[src/rtl/ctrl_seq_pkg.sv]
// ctrl_seq_pkg
//   Shared constants for the host-side sequencer:
//   - FSM state encodings (3-bit legacy-compatible codes)
//   - bit positions inside the 8-bit status word
package ctrl_seq_pkg;

   localparam logic [2:0] S_IDLE  = 3'd0;
   localparam logic [2:0] S_CLR   = 3'd1;
   localparam logic [2:0] S_SHIFT = 3'd2;
   localparam logic [2:0] S_PRES  = 3'd3;
   localparam logic [2:0] S_GUARD = 3'd4;
   localparam logic [2:0] S_WAIT  = 3'd5;
   localparam logic [2:0] S_FIN   = 3'd6;

   // status = {job_cnt[3:0], 1'b0, hold_valid, ovf, active}
   localparam int unsigned STAT_ACTIVE  = 0;
   localparam int unsigned STAT_OVF     = 1;
   localparam int unsigned STAT_HOLD    = 2;
   localparam int unsigned STAT_JOB_LSB = 4;

endpackage

[src/rtl/ctrl_seq_if.sv]
// ctrl_seq_if
//   Bundles the sequencer's host/engine signals.
//   master : host side (drives data_in, in, rd_en, busy, ack)
//   slave  : sequencer side (drives in_rdy, tx, acc, clear, sel, out, done, status)
interface ctrl_seq_if #(
   parameter int unsigned DATA_W = 8,
   parameter int unsigned SEL_W  = 4
);
   logic [DATA_W-1:0] data_in;
   logic              in;
   logic              in_rdy;
   logic              rd_en;
   logic              busy;
   logic              ack;
   logic              tx;
   logic              acc;
   logic              clear;
   logic [SEL_W-1:0]  sel;
   logic              out;
   logic              done;
   logic [7:0]        status;

   modport master (
      output data_in, in, rd_en, busy, ack,
      input  in_rdy, tx, acc, clear, sel, out, done, status
   );

   modport slave (
      input  data_in, in, rd_en, busy, ack,
      output in_rdy, tx, acc, clear, sel, out, done, status
   );
endinterface

[src/rtl/ctrl_seq_hold_reg.sv]
// ctrl_hold_reg
//   One-entry holding buffer for a received word.
//   clk, nRst  : clock / async active-low reset (empties the buffer)
//   push       : store push_data, mark valid
//   pop        : release the entry (push wins if both are asserted)
//   data/valid : stored word and occupancy flag
module ctrl_hold_reg #(
   parameter int unsigned DATA_W = 8
) (
   input  logic              clk,
   input  logic              nRst,
   input  logic              push,
   input  logic              pop,
   input  logic [DATA_W-1:0] push_data,
   output logic [DATA_W-1:0] data,
   output logic              valid
);

   always_ff @(posedge clk or negedge nRst) begin
      if (!nRst) begin
         valid <= 1'b0;
         data  <= '0;
      end else if (push) begin
         valid <= 1'b1;
         data  <= push_data;
      end else if (pop) begin
         valid <= 1'b0;
      end
   end

endmodule

[src/rtl/ctrl_seq.sv]
// ctrl_seq
//   Sequencer between the UART receive path and the accumulator engine.
//   Per job: one clear cycle, DATA_W serial bits MSB-first (acc=1), then
//   optionally walks sel over N_OUT slots pulsing out, gated by busy.
//   clk, nRst : clock / async active-low reset
//   bus       : ctrl_seq_if slave (word input, handshakes, engine outputs, status)
module ctrl_seq
   import ctrl_seq_pkg::*;
#(
   parameter int unsigned DATA_W = 8,
   parameter int unsigned N_OUT  = 16,
   parameter int unsigned SEL_W  = 4
) (
   input  logic       clk,
   input  logic       nRst,
   ctrl_seq_if.slave  bus
);

   localparam int unsigned BIT_W = $clog2(DATA_W + 1);

   logic [2:0]        state;
   logic [DATA_W-1:0] shreg;
   logic [BIT_W-1:0]  bitcnt;
   logic [SEL_W-1:0]  sel_q;
   logic              job_rd;
   logic              tx_q;
   logic              ovf;
   logic [3:0]        job_cnt;

   logic              hold_valid;
   logic [DATA_W-1:0] hold_data;
   logic              accept, drop, push, pop, start;
   logic [DATA_W-1:0] start_word;

   // A word is taken only while the buffer is empty; in IDLE a buffered
   // word has priority and a fresh one goes straight to the engine.
   always_comb begin
      accept     = bus.in && !hold_valid;
      drop       = bus.in && hold_valid;
      pop        = (state == S_IDLE) && hold_valid;
      push       = accept && (state != S_IDLE);
      start      = (state == S_IDLE) && (hold_valid || accept);
      start_word = hold_valid ? hold_data : bus.data_in;
   end

   ctrl_hold_reg #(.DATA_W(DATA_W)) u_hold (
      .clk       (clk),
      .nRst      (nRst),
      .push      (push),
      .pop       (pop),
      .push_data (bus.data_in),
      .data      (hold_data),
      .valid     (hold_valid)
   );

   always_ff @(posedge clk or negedge nRst) begin
      if (!nRst) begin
         state   <= S_IDLE;
         shreg   <= '0;
         bitcnt  <= '0;
         sel_q   <= '0;
         job_rd  <= 1'b0;
         tx_q    <= 1'b0;
         job_cnt <= '0;
      end else begin
         case (state)
            S_IDLE: if (start) begin
               state  <= S_CLR;
               shreg  <= start_word;
               job_rd <= bus.rd_en;
            end
            // tx is registered one cycle ahead so it holds the last bit after SHIFT.
            S_CLR: begin
               state  <= S_SHIFT;
               bitcnt <= '0;
               tx_q   <= shreg[DATA_W-1];
               shreg  <= shreg << 1;
            end
            S_SHIFT: begin
               if (bitcnt == BIT_W'(DATA_W - 1)) begin
                  state <= job_rd ? S_PRES : S_FIN;
               end else begin
                  bitcnt <= bitcnt + 1'b1;
                  tx_q   <= shreg[DATA_W-1];
                  shreg  <= shreg << 1;
               end
            end
            S_PRES:  state <= S_GUARD;
            S_GUARD: state <= S_WAIT;
            S_WAIT: if (!bus.busy) begin
               if (sel_q == SEL_W'(N_OUT - 1)) begin
                  state <= S_FIN;
               end else begin
                  sel_q <= sel_q + 1'b1;
                  state <= S_PRES;
               end
            end
            S_FIN: begin
               job_cnt <= job_cnt + 1'b1;
               sel_q   <= '0;
               state   <= S_IDLE;
            end
            default: state <= S_IDLE;
         endcase
      end
   end

   // Sticky overflow; a drop in the same cycle as ack keeps it set.
   always_ff @(posedge clk or negedge nRst) begin
      if (!nRst) begin
         ovf <= 1'b0;
      end else if (drop) begin
         ovf <= 1'b1;
      end else if (bus.ack) begin
         ovf <= 1'b0;
      end
   end

   always_comb begin
      bus.status                         = '0;
      bus.status[STAT_ACTIVE]            = (state != S_IDLE);
      bus.status[STAT_OVF]               = ovf;
      bus.status[STAT_HOLD]              = hold_valid;
      bus.status[STAT_JOB_LSB +: 4]      = job_cnt;
   end

   assign bus.in_rdy = !hold_valid;
   assign bus.tx     = tx_q;
   assign bus.acc    = (state == S_SHIFT);
   assign bus.clear  = (state == S_CLR);
   assign bus.out    = (state == S_PRES);
   assign bus.done   = (state == S_FIN);
   assign bus.sel    = sel_q;

endmodule

[src/flat_wrapper.sv]
// flat-port wrapper written by rule: the top's interface ports become plain ports
module ctrl_seq_flat import ctrl_seq_pkg::*;
#(
   parameter int unsigned DATA_W = 8,
   parameter int unsigned N_OUT  = 16,
   parameter int unsigned SEL_W  = 4
)
  (clk, nRst, bus_data_in, bus_in, bus_rd_en, bus_busy, bus_ack, bus_in_rdy, bus_tx, bus_acc, bus_clear, bus_sel, bus_out, bus_done, bus_status);
  ctrl_seq_if #(.DATA_W(DATA_W), .SEL_W(SEL_W)) bus_i ();
  input  logic clk;
  input  logic nRst;
  input wire logic [$bits(bus_i.data_in)-1:0] bus_data_in;
  input wire logic [$bits(bus_i.in)-1:0] bus_in;
  input wire logic [$bits(bus_i.rd_en)-1:0] bus_rd_en;
  input wire logic [$bits(bus_i.busy)-1:0] bus_busy;
  input wire logic [$bits(bus_i.ack)-1:0] bus_ack;
  output wire logic [$bits(bus_i.in_rdy)-1:0] bus_in_rdy;
  output wire logic [$bits(bus_i.tx)-1:0] bus_tx;
  output wire logic [$bits(bus_i.acc)-1:0] bus_acc;
  output wire logic [$bits(bus_i.clear)-1:0] bus_clear;
  output wire logic [$bits(bus_i.sel)-1:0] bus_sel;
  output wire logic [$bits(bus_i.out)-1:0] bus_out;
  output wire logic [$bits(bus_i.done)-1:0] bus_done;
  output wire logic [$bits(bus_i.status)-1:0] bus_status;
  assign bus_i.data_in = bus_data_in;
  assign bus_i.in = bus_in;
  assign bus_i.rd_en = bus_rd_en;
  assign bus_i.busy = bus_busy;
  assign bus_i.ack = bus_ack;
  assign bus_in_rdy = bus_i.in_rdy;
  assign bus_tx = bus_i.tx;
  assign bus_acc = bus_i.acc;
  assign bus_clear = bus_i.clear;
  assign bus_sel = bus_i.sel;
  assign bus_out = bus_i.out;
  assign bus_done = bus_i.done;
  assign bus_status = bus_i.status;
  ctrl_seq #(.DATA_W(DATA_W), .N_OUT(N_OUT), .SEL_W(SEL_W)) u_core (.clk(clk), .nRst(nRst), .bus(bus_i));
endmodule
[config.mk]
export PLATFORM = asap7
export DESIGN_NAME = ctrl_seq_flat
export DESIGN_NICKNAME = d
export VERILOG_FILES = /design/src/rtl/ctrl_seq_pkg.sv /design/src/rtl/ctrl_seq_if.sv /design/src/rtl/ctrl_seq_hold_reg.sv /design/src/rtl/ctrl_seq.sv /design/src/flat_wrapper.sv
export SDC_FILE = /design/constraint.sdc
export NUM_CORES = 1
export LEC_CHECK = 0
export ABC_AREA = 0
export BUFFER_PORTS_ARGS = -buffer_cell BUFx4_ASAP7_75t_R
export CORE_MARGIN = 2.5
export CORE_UTILIZATION = 34
export CORNER = WC
export CTS_CLUSTER_DIAMETER = 5
export DETAILED_ROUTE_END_ITERATION = 8
export PLACE_DENSITY = 0.66
export RECOVER_POWER = 100
export SYNTH_ARGS = -nofsm -noshare
export SYNTH_HDL_FRONTEND = slang
export SYNTH_SLANG_ARGS = --single-unit
[constraint.sdc]
# times in ps, capacitances in fF
create_clock -name clk -period 390 [get_ports clk]
set_input_delay 39 -clock clk [delete_from_list [all_inputs] [get_ports clk]]
set_output_delay 39 -clock clk [all_outputs]
set_load 10 [all_outputs]
==> impl_metrics.py <==
metrics = {
    "grt": {
        "grt_pass1_wl_mm": 1.04,
        "grt_max_degree": 28,
        "grt_overflow": 0,
        "grt.total_usage": 0.0379,
        "grt_pass1_vias": 2137,
    },
    "clock_tree": {
        "clkSlewWorstSetupHoldPaths_ps": 50,
        "clockBufferDepth": 2,
        "cts_buffers": 5,
        "clk_latency_ps": 77,
        "cts_root_buf": "BUFx2",
        "htreeDepth": 2,
        "cts_sinks": 35,
        "cts_tree": "built",
    },
    "place": {
        "place_area_sq_um": 36.4,
        "gp_congestion": 0.524,
        "hpwl_um": 479,
        "place_ws_ps": 15.6,
        "numPortBuffers": 30,
    },
    "yosys": {
        "synth_area_leaders": "DFFASRHQNx1, OA21x2, AO21x1",
        "ys_warn_count": 1,
        "synth-seq-area-share": 0.439,
        "syn_inst": 204,
        "avgSynthCellArea_sq_um": 0.148,
        "synthDistinctLibCells": 38,
        "synth_top_area_cell": "DFFASRHQNx1",
        "yosys.area.top_type_share": 0.439,
        "ys_seq_elements": 35,
        "syn-cell-area_sq_um": 30.2,
    },
    "detailed_routing": {
        "drc": 0,
        "top_layer": "M5",
        "first_pass_iters": 4,
        "m3_length_um": 357,
        "m4WireLength_um": 60,
        "first_iter_violations": 46,
        "vias": 2274,
        "via_per_inst": 5.95,
        "antenna_left": 0,
        "wl_um": 668,
        "wl_per_cell_um": 1.75,
        "m2_length_um": 234,
    },
    "layout": {
        "fin_nets": 327,
        "layout_commonest_cell": "BUFx2",
        "antenna_cells": 0,
        "layout-drive-gt1-share": 0.465,
        "final_cell_mix": "BUFx2, DFFASRHQNx1, TIEHIx1, BUFx4, INVx1",
        "area_growth_pct": 38.1,
        "final_util": 0.487,
        "fin_area_sq_um": 41.8,
    },
    "sta": {
        "fin_crit_sh": 1.01,
        "post-route-min-period_ps": 394,
        "setup_ws_ps": -4.35,
        "finClkSkew_ps": 8.13,
        "drv_slew": 0,
        "relSlewSlack": 0.415,
        "fmax_mhz": 2540,
        "finalSetupViolCount": 8,
        "tightest_slew_ps": 187,
        "hold_ws_ps": 11.8,
        "rsz0062_at_grt": "true",
        "finalHoldViolations": 0,
    },
    "power": {
        "ir_drop_v": 0.00425,
        "power_mw": 0.684,
        "p_per_area_mw_per_mm2": 16400,
        "p_leak_nw": 428,
    },
    "critical_path": {
        "cp_slowest_stage_delay_ps": 123,
        "critPathRequiredTime_ps": 442,
        "crit_fanout": 4,
        "critPathKind": "flip-flop to flip-flop",
        "rr_worst_depth": 7,
        "start_kind": "flip-flop",
        "cp.arrival_ps": 446,
        "slowest_stage": "DFFASRHQNx1",
        "cp_cell_sequence": "BUFx3 > AND3x4 > OR3x1 > BUFx6f > BUFx12f > NAND2x1 > OA21x2",
        "critPathCaptureType": "flip-flop",
    },
    "floorplan": {
        "initial_core_util": 0.353,
        "dieArea_sq_um": 208,
        "dieHeight_um": 14.4,
        "io_pins": 32,
        "row_count": 34,
        "core-area_sq_um": 85.8,
        "die_w_um": 14.4,
    },
    "status": {
        "failed_checks": "setup timing",
        "status": "finished, violations left",
    },
    "hold_path": {
        "hold_path_depth": 3,
        "hold_class": "input pin to flip-flop",
    },
    "job": {
        "drv_cap": 0,
    },
}
==> kinds of logic after synthesis <==
kind of cell / after synthesis / share of synthesized area
compound gates: 71 / 0.281
simple gates: 50 / 0.159
buf+inv: 41 / 0.0911
flops: 35 / 0.439
xor+xnor: 5 / 0.0270
other cells: 2 / 0.00289
==> final timing paths <==
path	startpoint	slack, ps	to
worst max-delay path	u_core.state[0]$_DFFE_PN0P_	-4	u_core.u_hold.data[6]$_DFFE_PN0P_
worst min-delay path	bus_in	12	u_core.job_rd$_DFFE_PN0P_
worst max register to register	u_core.state[0]$_DFFE_PN0P_	-4	u_core.u_hold.data[6]$_DFFE_PN0P_
worst min register to register	u_core.ovf$_DFFE_PN0P_	83	u_core.ovf$_DFFE_PN0P_
max in group asynchronous	nRst	229	u_core.shreg[7]$_DFFE_PN0P_
min in group asynchronous	nRst	29	u_core.u_hold.data[7]$_DFFE_PN0P_
==> flip-flops by register name, summed over array words and instances, names as in the netlist <==
name and flops:
u_core.shreg 8, u_core.u_hold.data 8, u_core.bitcnt 4, u_core.bus.sel 4, u_core.job_cnt 4, u_core.state 3
u_core.bus.tx 1, u_core.job_rd 1, u_core.ovf 1, u_core.u_hold.valid 1
==> repair_timing <==
action	CTS	global route
setup endpoints to repair	6	21
pin swaps	1	5
setup buffers	12	15
gates resized for setup	14	25
hold buffers	13	2
hold endpoints to repair	44	2
==> cells in the mapped netlist <==
library cell   n
DFFASRHQNx1   35
INVx1         24
AO21x1        17
OA21x2        17
NAND2x1       14
NOR2x1        12
OA211x2        9
BUFx2          8
AOI21x1        7
AO221x1        6
OR3x1          6
AND3x1         5
AND2x2         4
BUFx6f         4
OA31x2         3
OAI21x1        3
XNOR2x2        3
AND4x1         2
AO211x2        2
AO32x1         2
AOI211x1       2
INVx2          2
OR4x1          2
AND3x2         1
AND5x1         1
AO21x2         1
AO31x2         1
BUFx12f        1
BUFx3          1
INVx3          1
NAND2x2        1
NAND3x1        1
NOR3x2         1
OAI22x1        1
TIEHIx1        1
TIELOx1        1
XNOR2x1        1
XOR2x2         1
==> per-layer routing <==
layer,GRT usage,up-vias
M7,0,-
M6,0,0
M5,0.00971,0
M4,0.0191,22
M3,0.0796,96
M2,0.0752,1277
M1,-,879
==> report_power, final <==
part / internal, mW / switching [mW] / total [mW] / leakage [nW]
Sequential: 0.138 / 0.0305 / 0.168 / 83.8
Combinational: 0.228 / 0.235 / 0.463 / 332
Clock: 0.0256 / 0.0268 / 0.0525 / 12.3
Total: 0.391 / 0.292 / 0.684 / 428
==> worst max-delay path: cells and delay by family, from the launching register on <==
family	cells	cell delay [ps]
simple gates	3	104
buf+inv	3	107
flops	1	123
compound gates	1	34
==> stage by stage <==
step	setup TNS, ps	cells
after global routing	-123	382
final	-17.3	382
after global placement	0	334
after detailed placement	0	334
after floorplan	-273	238
after CTS	-22.5	367
==> final cells by class <==
cell class | count | area [sq um]
tie | 36 | 1.57
fill | 451 | 44.0
sequential | 35 | 13.3
timing repair buffer | 82 | 8.03
clock buffer | 8 | 0.787
inverter | 27 | 1.31
tap | 68 | 1.98
multi-input combinational | 126 | 14.8
Power figures use the tool's default switching activity.
